### config.mk
export PLATFORM = asap7
export DESIGN_NAME = frame_sequencer_flat
export DESIGN_NICKNAME = d
export VERILOG_FILES = /design/src/rtl/frame_sequencer_if.sv /design/src/rtl/frame_sequencer.sv /design/src/flat_wrapper.sv
export SDC_FILE = /design/constraint.sdc
export NUM_CORES = 1
export LEC_CHECK = 0
export BUFFER_PORTS_ARGS = -buffer_cell BUFx2_ASAP7_75t_R
export CORE_UTILIZATION = 40
export CORNER = BC
export DETAILED_ROUTE_END_ITERATION = 8
export SETUP_SLACK_MARGIN = 15.0
export SLEW_MARGIN = 20
export SYNTH_ARGS = -nofsm -noshare
export SYNTH_HDL_FRONTEND = slang
export SYNTH_SLANG_ARGS = --single-unit
### constraint.sdc
# times in ps, capacitances in fF
create_clock -name apu_clk -period 407 [get_ports apu_clk]
set_clock_uncertainty 15 [all_clocks]
set_input_delay 40.7 -clock apu_clk [delete_from_list [all_inputs] [get_ports apu_clk]]
set_output_delay 40.7 -clock apu_clk [all_outputs]
set_load 3 [all_outputs]
### src/rtl/frame_sequencer_if.sv
// Frame-mode register bus and frame-sequencer strobe outputs.
// The CPU side drives writes/acks; the sequencer drives strobes, IRQ and step index.
interface frame_sequencer_if;
    logic       wr_en;
    logic [7:0] wr_data;
    logic       irq_ack;
    logic       qtr_clk;
    logic       hlf_clk;
    logic       frame_irq;
    logic [2:0] step_idx;

    modport master (
        output wr_en, wr_data, irq_ack,
        input  qtr_clk, hlf_clk, frame_irq, step_idx
    );

    modport slave (
        input  wr_en, wr_data, irq_ack,
        output qtr_clk, hlf_clk, frame_irq, step_idx
    );
endinterface

### src/rtl/frame_sequencer.sv
// APU frame sequencer: divides apu_clk into steps and issues quarter/half-frame strobes.
// Optional macro FRAME_IRQ_EN adds the 4-step frame interrupt (irq_inhibit, irq_ack).
module frame_sequencer #(
    parameter int STEP_PERIOD = 3728,
    parameter int DIV_W       = 16
) (
    input  logic               apu_clk,
    input  logic               rst,
    frame_sequencer_if.slave   bus
);

    logic [DIV_W-1:0] div_q, div_d;
    logic [2:0]       step_q, step_d;
    logic             qtr_q, qtr_d;
    logic             hlf_q, hlf_d;
    logic             mode_q, mode_d;
    logic             div_last_s;
    logic             unused_s;

    assign div_last_s = (div_q == DIV_W'(STEP_PERIOD - 1));

    // Next-state for divider, step index, mode and strobes; a write overrides step completion.
    always_comb begin
        div_d  = div_q + DIV_W'(1);
        step_d = step_q;
        qtr_d  = 1'b0;
        hlf_d  = 1'b0;
        mode_d = mode_q;
        if (bus.wr_en) begin
            mode_d = bus.wr_data[7];
            div_d  = {DIV_W{1'b0}};
            step_d = 3'd0;
            qtr_d  = bus.wr_data[7];
            hlf_d  = bus.wr_data[7];
        end else if (div_last_s) begin
            div_d = {DIV_W{1'b0}};
            if (mode_q) begin
                qtr_d  = (step_q != 3'd3);
                hlf_d  = (step_q == 3'd1) || (step_q == 3'd4);
                step_d = (step_q >= 3'd4) ? 3'd0 : step_q + 3'd1;
            end else begin
                qtr_d  = 1'b1;
                hlf_d  = (step_q == 3'd1) || (step_q == 3'd3);
                step_d = (step_q >= 3'd3) ? 3'd0 : step_q + 3'd1;
            end
        end else begin
            div_d = div_q + DIV_W'(1);
        end
    end

    // State registers for divider, step index, mode and strobes.
    always_ff @(posedge apu_clk or posedge rst) begin
        if (rst) begin
            div_q  <= {DIV_W{1'b0}};
            step_q <= 3'd0;
            qtr_q  <= 1'b0;
            hlf_q  <= 1'b0;
            mode_q <= 1'b0;
        end else begin
            div_q  <= div_d;
            step_q <= step_d;
            qtr_q  <= qtr_d;
            hlf_q  <= hlf_d;
            mode_q <= mode_d;
        end
    end

    assign bus.qtr_clk  = qtr_q;
    assign bus.hlf_clk  = hlf_q;
    assign bus.step_idx = step_q;

`ifdef FRAME_IRQ_EN
    logic irq_q, irq_d;
    logic inh_q, inh_d;
    logic irq_set_s;

    assign irq_set_s = !bus.wr_en && div_last_s && !mode_q && (step_q == 3'd3) && !inh_q;

    // Frame IRQ: set beats ack; an inhibiting write clears it.
    always_comb begin
        irq_d = irq_q;
        inh_d = inh_q;
        if (bus.wr_en) begin
            inh_d = bus.wr_data[6];
            if (bus.wr_data[6] || bus.irq_ack) begin
                irq_d = 1'b0;
            end else begin
                irq_d = irq_q;
            end
        end else if (irq_set_s) begin
            irq_d = 1'b1;
        end else if (bus.irq_ack) begin
            irq_d = 1'b0;
        end else begin
            irq_d = irq_q;
        end
    end

    // IRQ flag and inhibit registers.
    always_ff @(posedge apu_clk or posedge rst) begin
        if (rst) begin
            irq_q <= 1'b0;
            inh_q <= 1'b0;
        end else begin
            irq_q <= irq_d;
            inh_q <= inh_d;
        end
    end

    assign bus.frame_irq = irq_q;
    assign unused_s      = ^bus.wr_data[5:0];
`else
    assign bus.frame_irq = 1'b0;
    assign unused_s      = ^{bus.wr_data[6:0], bus.irq_ack};
`endif

endmodule

### src/flat_wrapper.sv
// flat-port wrapper written by rule: the top's interface ports become plain ports
module frame_sequencer_flat 
#(
    parameter int STEP_PERIOD = 3728,
    parameter int DIV_W       = 16
)
  (apu_clk, rst, bus_wr_en, bus_wr_data, bus_irq_ack, bus_qtr_clk, bus_hlf_clk, bus_frame_irq, bus_step_idx);
  frame_sequencer_if bus_i ();
  input  logic apu_clk;
  input  logic rst;
  input wire logic [$bits(bus_i.wr_en)-1:0] bus_wr_en;
  input wire logic [$bits(bus_i.wr_data)-1:0] bus_wr_data;
  input wire logic [$bits(bus_i.irq_ack)-1:0] bus_irq_ack;
  output wire logic [$bits(bus_i.qtr_clk)-1:0] bus_qtr_clk;
  output wire logic [$bits(bus_i.hlf_clk)-1:0] bus_hlf_clk;
  output wire logic [$bits(bus_i.frame_irq)-1:0] bus_frame_irq;
  output wire logic [$bits(bus_i.step_idx)-1:0] bus_step_idx;
  assign bus_i.wr_en = bus_wr_en;
  assign bus_i.wr_data = bus_wr_data;
  assign bus_i.irq_ack = bus_irq_ack;
  assign bus_qtr_clk = bus_i.qtr_clk;
  assign bus_hlf_clk = bus_i.hlf_clk;
  assign bus_frame_irq = bus_i.frame_irq;
  assign bus_step_idx = bus_i.step_idx;
  frame_sequencer #(.STEP_PERIOD(STEP_PERIOD), .DIV_W(DIV_W)) u_core (.apu_clk(apu_clk), .rst(rst), .bus(bus_i));
endmodule
==> results of run 1 <==
final cells by class:
cell class | instances | area [µm²]
clock buffers | 4 | 0.394
fillers | 227 | 22.3
inverters | 11 | 0.481
multi-input cells | 80 | 8.22
flip-flops and latches | 22 | 8.34
well taps | 48 | 1.40
tie cells | 23 | 1.01
repair buffers | 8 | 0.583
cells in the final DEF, fill, tap and decap left out:
| cell | Yosys | final |
|---|---|---|
| AND2x2 | 5 | 5 |
| AND2x4 | 1 | 1 |
| AND3x1 | 8 | 8 |
| AND3x2 | 2 | 2 |
| AND4x1 | 5 | 5 |
| AND5x1 | 2 | 2 |
| AO21x1 | 3 | 3 |
| AOI211x1 | 1 | 1 |
| AOI21x1 | 1 | 1 |
| BUFx2 | 4 | 11 |
| BUFx8 | 0 | 1 |
| DFFASRHQNx1 | 22 | 22 |
| INVx1 | 11 | 11 |
| NAND2x1 | 9 | 9 |
| NAND3x1 | 1 | 1 |
| NOR2x1 | 5 | 5 |
| OA211x2 | 3 | 3 |
| OA21x2 | 2 | 2 |
| OAI21x1 | 9 | 9 |
| OR2x2 | 1 | 1 |
| OR3x1 | 10 | 10 |
| OR4x1 | 7 | 7 |
| OR5x2 | 1 | 1 |
| TIEHIx1 | 1 | 22 |
| TIELOx1 | 1 | 1 |
| XNOR2x2 | 1 | 1 |
| XOR2x2 | 3 | 3 |
cell families (layout without fill, tap and decap cells):
kind of cell,after synthesis,after routing
buffers and inverters,16,23
and+or+nand+nor,57,57
other,2,23
AOI/OAI and AO/OA,19,19
DFF,22,22
xor gates and xnor gates,4,4
power by group:
part	internal, µW	total [µW]	switching (µW)
registers	50.8	53.8	3.03
logic	5.37	14.9	9.52
clock network	21.1	46.1	25.0
total	77.3	115	37.5
layer usage:
layer	GRT usage (%)	routed length (µm)
M2	10.3	109
M3	10.4	145
M4	1.42	17
M7	0	0
M6	0	0
M5	1.94	7
worst max-delay path by stage:
| stage | slack [ps] | startpoint | to |
|---|---|---|---|
| 6_report | 162 | u_core.div_q[0] | u_core.div_q[10] |
| 5_1_grt | 156 | u_core.div_q[0] | u_core.div_q[10] |
| 4_1_cts | 161 | u_core.div_q[0] | u_core.div_q[10] |
| 3_5_place_dp | 167 | u_core.div_q[0] | u_core.div_q[10] |
| 3_3_place_gp | 167 | u_core.div_q[0] | u_core.div_q[10] |
| 2_1_floorplan | 189 | u_core.div_q[0] | u_core.div_q[10] |
stage by stage:
stage / setup slack [ps] / instances / total power (µW) / cell area (µm²) / hold slack, ps
finish: 162 / 196 / 115 / 20.4 / 4.05
CTS: 161 / 196 / 115 / 20.4 / 3.85
detailed placement: 167 / 192 / 70.4 / 20.0 / 30.9
global route: 156 / 196 / 120 / 20.4 / 1.96
floorplan: 189 / 141 / 67.5 / 18.5 / 28.2
global placement: 167 / 192 / 70.1 / 20.0 / 30.2
sequential cells by signal, summed over array words and instances, names as in the netlist:
signal               flops
u_core.bus.step_idx      3
u_core.div_q            16
u_core.bus.hlf_clk       1
u_core.bus.qtr_clk       1
u_core.mode_q            1
worst max-delay path, delay by kind of cell, from the launching register on:
kind	cells	cell delay [ps]
xor+xnor	1	36
simple gates	3	120
flops	1	60
synth_stat cells:
cell type,instances
AND5x1,2
OA21x2,2
AOI211x1,1
NAND3x1,1
INVx1,11
BUFx2,4
AO21x1,3
TIELOx1,1
AND3x1,8
AND2x2,5
AND2x4,1
OA211x2,3
AOI21x1,1
OAI21x1,9
AND3x2,2
XNOR2x2,1
NAND2x1,9
OR5x2,1
XOR2x2,3
TIEHIx1,1
DFFASRHQNx1,22
BUFx6f,1
OR3x1,10
NOR2x1,5
OR4x1,7
OR2x2,1
AND4x1,5
==> impl_metrics.env, run 1 <==
export IMPL_fin_crit_ps=245
export IMPL_vias=1147
export IMPL_cts_resized=0
export IMPL_yosysTopAreaCell="DFFASRHQNx1"
export IMPL_wl_per_cell_um=1.42
export IMPL_r2r_worst_path_cells=4
export IMPL_core_um2=42.7
export IMPL_nets=161
export IMPL_power_density_nw_per_um2=5620
export IMPL_vias_per_cell=5.85
export IMPL_cp_cell_sequence="OR5x2, OR4x1, XOR2x2, AND2x4"
export IMPL_grt_ovfl_total=0
export IMPL_r2r_end="u_core.div_q[10]"
export IMPL_row_count=24
export IMPL_maxCapViolations=0
export IMPL_synth_warnings=1
export IMPL_r2r_start="u_core.div_q[0]"
export IMPL_cp_required_ps=416
export IMPL_cts_buffer_depth=2
export IMPL_synth_comb_area_leader="simple AND/OR/NAND/NOR gates"
export IMPL_hp_start="bus_wr_data[7]"
export IMPL_initial_core_util_pct=41.2
export IMPL_hpwl_um=208
export IMPL_tns_ps=0
export IMPL_dr_first_iter_drc_count=44
export IMPL_ctsRootBufferMaster="BUFx2"
export IMPL_ioPinCount=18
export IMPL_slew_violations=0
export IMPL_drt_pass1_iter_count=2
export IMPL_clkSinkCount=22
export IMPL_worstSetupEndpointType="register"
export IMPL_drive_above_1_share_pct=20.9
export IMPL_critPathArrivalTime_ps=254
export IMPL_cp_slowest_cell="DFFASRHQNx1"
export IMPL_io_buffers=8
export IMPL_synth_simple_gate_area_share_pct=30.9
export IMPL_post_synth_instance_area_um2=17.6
export IMPL_diodes=0
export IMPL_gp_congestion=0.500
export IMPL_finalCritPeriodShare_pct=60.2
export IMPL_grt_pass1_vias=1077
export IMPL_grt_max_degree=23
export IMPL_h_tree_depth=1
export IMPL_whs_path_depth=2
export IMPL_clk_pin_slew_ps=27
export IMPL_drc=0
export IMPL_tritoncts="done"
export IMPL_cts_setup_buffers=0
export IMPL_critical_path_class="reg2reg"
export IMPL_synth_area_leaders="DFFASRHQNx1 47%, OAI21x1 6.0%, OR3x1 5.0%, NAND2x1 4.5%, OR4x1 4.1%"
export IMPL_synth_compound_area_share_pct=12.3
export IMPL_cp_start_kind="register"
export IMPL_regToRegSetupSlack_ps=162
export IMPL_synth_top_area_share_pct=47.5
export IMPL_grt_pass1_wl_um=471
export IMPL_ir_drop_mv=1.17
export IMPL_synth_seq_cells=22
export IMPL_track_usage_pct=4.95
export IMPL_worstMarginPinSlew_ps=135
export IMPL_synth_xor_area_share_pct=3.65
export IMPL_min_path_type="in2reg"
export IMPL_utilization_pct=47.8
export IMPL_yosys_cell_types_count=27
export IMPL_max_slew_margin_pct=57.8
export IMPL_netlist_instances=120
export IMPL_areaGrowthSynthToFinish_pct=16.3
export IMPL_p_leak_uw=0.00855
export IMPL_cp_max_fo=11
export IMPL_synth_area_per_cell_um2=0.146
export IMPL_die_w_um=8.63
export IMPL_synthAdderAreaFrac_pct=0
export IMPL_cpPeakStageDelay_ps=60
export IMPL_min_to="u_core.mode_q"
export IMPL_ant_nets=0
export IMPL_ctsHoldBuffers=0
export IMPL_cts_inserted_buffers=3
export IMPL_finalHoldViolCount=0
export IMPL_status="completed"
export IMPL_worstSkewPairLatency_ps=35
export IMPL_dieArea_um2=74.4
export IMPL_setup_viol=0
export IMPL_ys_seq_area_share_pct=47.5
export IMPL_fmax_ghz=4.08
export IMPL_rsz0062_at_grt="false"
export IMPL_die_h_um=8.63
export IMPL_routed_wl_um=279
(Power assumes the default switching activity.)
==> inputs of run 2 (changes only) <==
- ABC_AREA: unset -> 1
- clock period: 407 -> 230 ps (I/O delays scaled with it)
==> run 2 against run 1 <==
  * Via count is 10% higher
  * Critical endpoint is now u_core.bus.step_idx[2]
  * Sequential power is 81% higher
  * Highest routed layer unchanged
  * Global-route usage is 0.18 points lower
  * Clock power is 77% higher
  * Hold slack worse by 3.0 ps
  * Power is 90% higher
  * Critical path depth is 3 higher
==> impl_metrics.env, run 2 <==
export IMPL_status="completed"
export IMPL_h_tree_depth=1
export IMPL_post_synth_instance_area_um2=20.6
export IMPL_utilization_pct=48.1
export IMPL_ant_nets=0
export IMPL_p_comb_share_pct=17.9
export IMPL_grt_max_degree=23
export IMPL_clkSinkCount=22
export IMPL_fin_ws_ps=35.9
export IMPL_wl_m3_um=159
export IMPL_synth_warnings=1
export IMPL_cts_inserted_buffers=3
export IMPL_initial_core_util_pct=41.1
export IMPL_finalHoldViolCount=0
export IMPL_endpoint="u_core.bus.step_idx[2]"
export IMPL_yosysTopAreaCell="DFFASRHQNx1"
export IMPL_largest_register="u_core.div_q"
export IMPL_m2_length_um=131
export IMPL_nFillCells=302
export IMPL_drc=0
export IMPL_regToRegSetupSlack_ps=36
export IMPL_p_clk_share_pct=37.5
export IMPL_row_count=26
export IMPL_ctsRootBufferMaster="BUFx2"
export IMPL_internal_power_uw=142
export IMPL_nets=206
export IMPL_drive_above_1_share_pct=17.6
export IMPL_worstSkewPairLatency_ps=35
export IMPL_top_layer="M5"
export IMPL_p_total_uw=218
export IMPL_switching_share_pct=34.7
export IMPL_wl_per_cell_um=1.25
export IMPL_routed_wl_um=307
export IMPL_gp_congestion=0.509
export IMPL_ys_seq_area_share_pct=40.5
export IMPL_hpwl_um=240
export IMPL_fin_crit_ps=194
export IMPL_vias=1265
export IMPL_p_switching_uw=75.6
export IMPL_worstSetupEndpointType="register"
export IMPL_critPathArrivalTime_ps=202
export IMPL_min_path_type="in2async"
export IMPL_synth_area_per_cell_um2=0.129
export IMPL_dr_first_iter_drc_count=8
export IMPL_track_usage_pct=4.78
export IMPL_grt_ovfl_total=0
export IMPL_cp_start_kind="register"
export IMPL_startpoint="u_core.div_q[7]"
export IMPL_tns_ps=0
export IMPL_fmax_ghz=5.15
export IMPL_yosys_cell_types_count=25
export IMPL_clk_pin_slew_ps=28
export IMPL_maxCapViolations=0
export IMPL_final_cell_mix="34 x NAND2x1, 28 x NOR2x1, 22 x DFFASRHQNx1, 22 x TIEHIx1, 21 x INVx1"
export IMPL_async_flop_share_pct=100
export IMPL_grt_pass1_vias=1214
export IMPL_pre_cts_slack_ps=39.9
export IMPL_synth_top_area_share_pct=40.5
export IMPL_cts_setup_buffers=0
export IMPL_core_um2=50.0
export IMPL_setup_viol=0
export IMPL_cts_buffer_depth=2
export IMPL_ioPinCount=18
export IMPL_critical_path_class="reg2reg"
export IMPL_grt_pass1_wl_um=526
export IMPL_synthMostInstantiatedCell="NAND2x1"
export IMPL_largest_register_ffs=16
export IMPL_tritoncts="done"
export IMPL_die_h_um=9.17
export IMPL_vias_per_cell=5.16
export IMPL_max_slew_margin_pct=57.3
export IMPL_r2r_start="u_core.div_q[7]"
export IMPL_final_common_cell="NAND2x1"
export IMPL_rsz0062_at_grt="false"
export IMPL_pwr_share_seq_pct=44.7
export IMPL_dieArea_um2=84.1
export IMPL_power_density_nw_per_um2=9060
export IMPL_io_buffers=8
export IMPL_worstMarginPinSlew_ps=137
export IMPL_cp_max_fo=7
export IMPL_synthTopCellsByCount="34 x NAND2x1, 28 x NOR2x1, 22 x DFFASRHQNx1"
export IMPL_p_leak_uw=0.0105
export IMPL_areaGrowthSynthToFinish_pct=16.9
export IMPL_ir_drop_mv=2.36
export IMPL_cp_required_ps=238
export IMPL_slew_violations=0
export IMPL_synth_seq_cells=22
export IMPL_wl_m4_um=10
export IMPL_drt_pass1_iter_count=3
export IMPL_diodes=0
export IMPL_synth_area_leaders="DFFASRHQNx1 41%, NAND2x1 14%, NOR2x1 12%, INVx1 4.5%, AND3x1 3.8%"
export IMPL_netlist_instances=159
export IMPL_r2r_worst_path_cells=7
export IMPL_die_w_um=9.17
export IMPL_r2r_end="u_core.bus.step_idx[2]"
export IMPL_ys_dominant_reg_cell="DFFASRHQNx1"
export IMPL_finalCritPeriodShare_pct=84.4
run 2: changes by cell type in the layout (fill, tap and decap cells not counted), moves of 5 or more:
cell     before  now
INVx1        11   21
NOR2x1        5   28
OR3x1        10    0
NAND2x1       9   34
OR4x1         7    2
AND4x1        5    0
run 2: power by group through the flow:
stage / Clock [µW] / Sequential [µW] / Combinational (µW)
2_1_floorplan: 0 / 99.5 / 32.0
3_3_place_gp: 0 / 100 / 37.4
3_5_place_dp: 0 / 100 / 37.7
4_1_cts: 84.0 / 97.4 / 39.4
5_1_grt: 87.1 / 97.8 / 41.3
6_report: 81.7 / 97.4 / 38.9
run 2: repair_timing:
action	4_1_cts	5_1_grt
hold endpoints to repair	6	0
hold buffers	4	0
gates resized for setup	0	0
run 2: cell type report:
cell class / instances / area, µm² / share of cell area (%)
Clock buffer: 4 / 0.394 / 1.64
Inverter: 23 / 1.06 / 4.42
Multi-Input combinational cell: 108 / 10.8 / 44.8
Sequential cell: 22 / 8.34 / 34.7
Tap cell: 52 / 1.52 / 6.30
Tie cell: 23 / 1.01 / 4.18
Timing Repair Buffer: 13 / 0.962 / 4.00
run 2: worst min-delay path by stage:
stage                              start                  to  slack, ps  cells after the start
after global placement         bus_wr_en  u_core.bus.hlf_clk         26                      2
after CTS                            rst     u_core.div_q[0]          4                      2
final                                rst     u_core.div_q[1]          1                      2
after detailed placement       bus_wr_en  u_core.bus.qtr_clk         27                      2
after floorplan           bus_wr_data[7]       u_core.mode_q         23                      2
after global routing                 rst     u_core.div_q[1]          3                      2
run 2: routing by layer:
metal  global-route usage (%)  up-vias
M3                       9.71       32
M2                       11.1      701
M1                          -      524
M6                          0        0
M7                          0        -
M5                       1.30        0
M4                       1.01        8
run 2: worst max-delay path, cell delays in order (launching register included):
cell and delay [ps]:
DFFASRHQNx1 60, INVx1 19, NAND2x1 10, NOR2x1 12
NAND2x2 9, OAI21x1 31, NAND2x1 13, NAND2x1 10
run 2: kinds of logic (layout without fill, tap and decap cells):
group	Yosys count	after routing	synth area share, %
buffers and inverters	27	40	6.66
flip-flops	22	22	40.5
XOR/XNOR	2	2	1.63
other	2	23	0.425
AO/OA/AOI/OAI	15	15	7.80
AND/OR/NAND/NOR	91	91	42.9
run 2: through the flow:
| stage | area (µm²) | hold WS (ps) | instances |
|---|---|---|---|
| floorplan | 21.5 | 23.3 | 180 |
| CTS | 24.1 | 4.07 | 245 |
| global placement | 23.4 | 26.5 | 237 |
| global route | 24.1 | 3.05 | 245 |
| detailed placement | 23.4 | 26.5 | 237 |
| finish | 24.1 | 1.03 | 245 |
==> inputs of run 3 (changes only) <==
- clock period: 230 -> 160 ps (I/O delays scaled with it)
==> run 3 against run 2 <==
  * The run now ends with negative setup slack unresolved
  * Non-clock buffer count grew 51
  * Die area is the same
  * Hold slack improved by 3.6 ps
  * Register-to-register slack worse by 55 ps
  * Worst setup slack lost 55 ps
  * Design area rose by 22%
  * Clock-buffer cell count did not move
  * Global-route usage up 1.2 points
  * Routed wire length rose by 28%
  * Critical endpoint is now u_core.div_q[9]
  * Largest power group unchanged
  * Highest routed layer unchanged
==> impl_metrics.env, run 3 (same netlist as run 2, synthesis figures left out) <==
export IMPL_status="finished, violations left"
export IMPL_violations="negative setup slack"
export IMPL_finalCritPeriodShare_pct=112
export IMPL_ir_drop_mv=3.12
export IMPL_multiInputGateArea_um2=11.1
export IMPL_fin_ws_ps=-19.2
export IMPL_r2r_end="u_core.div_q[9]"
export IMPL_tns_ps=-229
export IMPL_largest_register="u_core.div_q"
export IMPL_p_leak_uw=0.0176
export IMPL_final_common_cell="BUFx3"
export IMPL_cts_inserted_buffers=3
export IMPL_path_buf_inv=1
export IMPL_core_um2=50.0
export IMPL_setup_viol=17
export IMPL_regToRegSetupSlack_ps=-19
export IMPL_ioPinCount=18
export IMPL_ctsRootBufferMaster="BUFx2"
export IMPL_nFillCells=272
export IMPL_clkSinkCount=22
export IMPL_cts_buffer_depth=2
export IMPL_grt_max_degree=23
export IMPL_cp_start_kind="register"
export IMPL_crit_family="simple AND/OR/NAND/NOR gates"
export IMPL_dr_first_iter_drc_count=25
export IMPL_initial_core_util_pct=41.1
export IMPL_fmax_ghz=5.58
export IMPL_hp_start="bus_wr_en"
export IMPL_largest_register_ffs=16
export IMPL_whs_path_depth=4
export IMPL_power_density_nw_per_um2=11600
export IMPL_min_path_type="in2reg"
export IMPL_tritoncts="done"
export IMPL_grt_pass1_vias=1492
export IMPL_final_seq_area_um2=8.34
export IMPL_cpPeakStageDelay_ps=53
export IMPL_worstSkewPairLatency_ps=36
export IMPL_clk_pin_slew_ps=28
export IMPL_die_h_um=9.17
export IMPL_pre_cts_slack_ps=-22.9
export IMPL_r2r_start="u_core.div_q[1]"
export IMPL_final_cell_mix="47 x BUFx3, 32 x NAND2x1, 26 x NOR2x1"
export IMPL_cp_required_ps=171
export IMPL_ant_nets=0
export IMPL_routed_wl_um=394
export IMPL_drc=0
export IMPL_nets=257
export IMPL_hpwl_um=283
export IMPL_cp_cell_sequence="NOR2x2, NAND2x2, BUFx6f, NOR2x2, NAND2x2, XOR2x2, NOR2x1"
export IMPL_worstSetupEndpointType="register"
export IMPL_grt_pass1_wl_um=667
export IMPL_io_buffers=8
export IMPL_rsz0062_at_grt="true"
export IMPL_row_count=26
export IMPL_critPathArrivalTime_ps=190
export IMPL_vias=1560
export IMPL_max_slew_margin_pct=84.2
export IMPL_finalHoldViolCount=0
export IMPL_grt_ovfl_total=0
export IMPL_worstMarginPinSlew_ps=50.6
export IMPL_p_total_uw=340
export IMPL_min_to="u_core.mode_q"
export IMPL_cp_max_fo=6
export IMPL_critical_path_class="reg2reg"
export IMPL_r2r_worst_path_cells=7
export IMPL_areaGrowthSynthToFinish_pct=42.4
export IMPL_cp_slowest_cell="DFFASRHQNx1"
export IMPL_track_usage_pct=6.02
export IMPL_maxCapViolations=0
export IMPL_drive_above_1_share_pct=37.7
export IMPL_wl_per_cell_um=1.33
export IMPL_gp_congestion=0.507
export IMPL_die_w_um=9.17
export IMPL_diodes=0
export IMPL_slew_violations=0
export IMPL_vias_per_cell=5.27
export IMPL_dieArea_um2=84.1
export IMPL_drt_pass1_iter_count=3
export IMPL_h_tree_depth=1
export IMPL_fin_crit_ps=179
## run 3: area by class of cell
cell class                 count  share of cell area (%)
inverter                      23                    3.78
clock buffer                   4                    1.34
timing repair buffer          64                    19.8
sequential                    22                    28.5
tie                           23                    3.43
tap                           52                    5.18
multi-input combinational    108                    38.0
## run 3: what timing repair did
item / 4_1_cts / 5_1_grt
endpoints found under the hold margin: 28 / 0
pin swaps: 14 / 10
gates cloned: 0 / 0
setup buffers: 15 / 4
resized for setup: 9 / 6
hold buffers: 6 / 0
endpoints found under the setup margin: 22 / 21
## run 3: worst max-delay path by stage
stage	startpoint	end	slack (ps)	depth (start not counted)
final	u_core.div_q[1]	u_core.div_q[9]	-19	7
after global routing	u_core.div_q[1]	u_core.div_q[9]	-24	7
after CTS	u_core.div_q[1]	u_core.div_q[9]	-19	7
after detailed placement	u_core.div_q[0]	u_core.bus.step_idx[2]	-23	7
after global placement	u_core.div_q[0]	u_core.bus.step_idx[0]	-20	7
after floorplan	u_core.div_q[0]	u_core.bus.step_idx[0]	-16	7
## run 3: worst reg2reg max path, delay by kind of cell, from the launching register on
family | cells | stage delay (ps)
AND/OR/NAND/NOR | 5 | 63
flip-flops | 1 | 53
XOR/XNOR | 1 | 21
buffers and inverters | 1 | 19
## run 3: stage by stage
stage | hold WS, ps | utilization, % | cells | cell area (µm²)
final | 4.60 | 58.5 | 296 | 29.3
after detailed placement | 23.2 | 52.0 | 267 | 26.0
after global routing | 4.33 | 58.5 | 296 | 29.3
after floorplan | 16.3 | - | 180 | 21.5
after global placement | 22.3 | 52.0 | 267 | 26.0
after CTS | 3.78 | 57.5 | 292 | 28.8
## run 3: per-layer routing
metal,wire (µm),global-route usage [%],vias up
M1,-,-,626
M2,152,13.5,868
M3,213,12.7,57
M4,20,1.15,9
M5,7,1.70,0
M6,0,0,0
M7,0,0,-
## run 3: where the power goes
| part | internal [µW] | switching (µW) | total (µW) |
|---|---|---|---|
| combinational | 39.4 | 46.1 | 85.5 |
| sequential | 131 | 5.60 | 137 |
| clock | 53.7 | 64.0 | 118 |
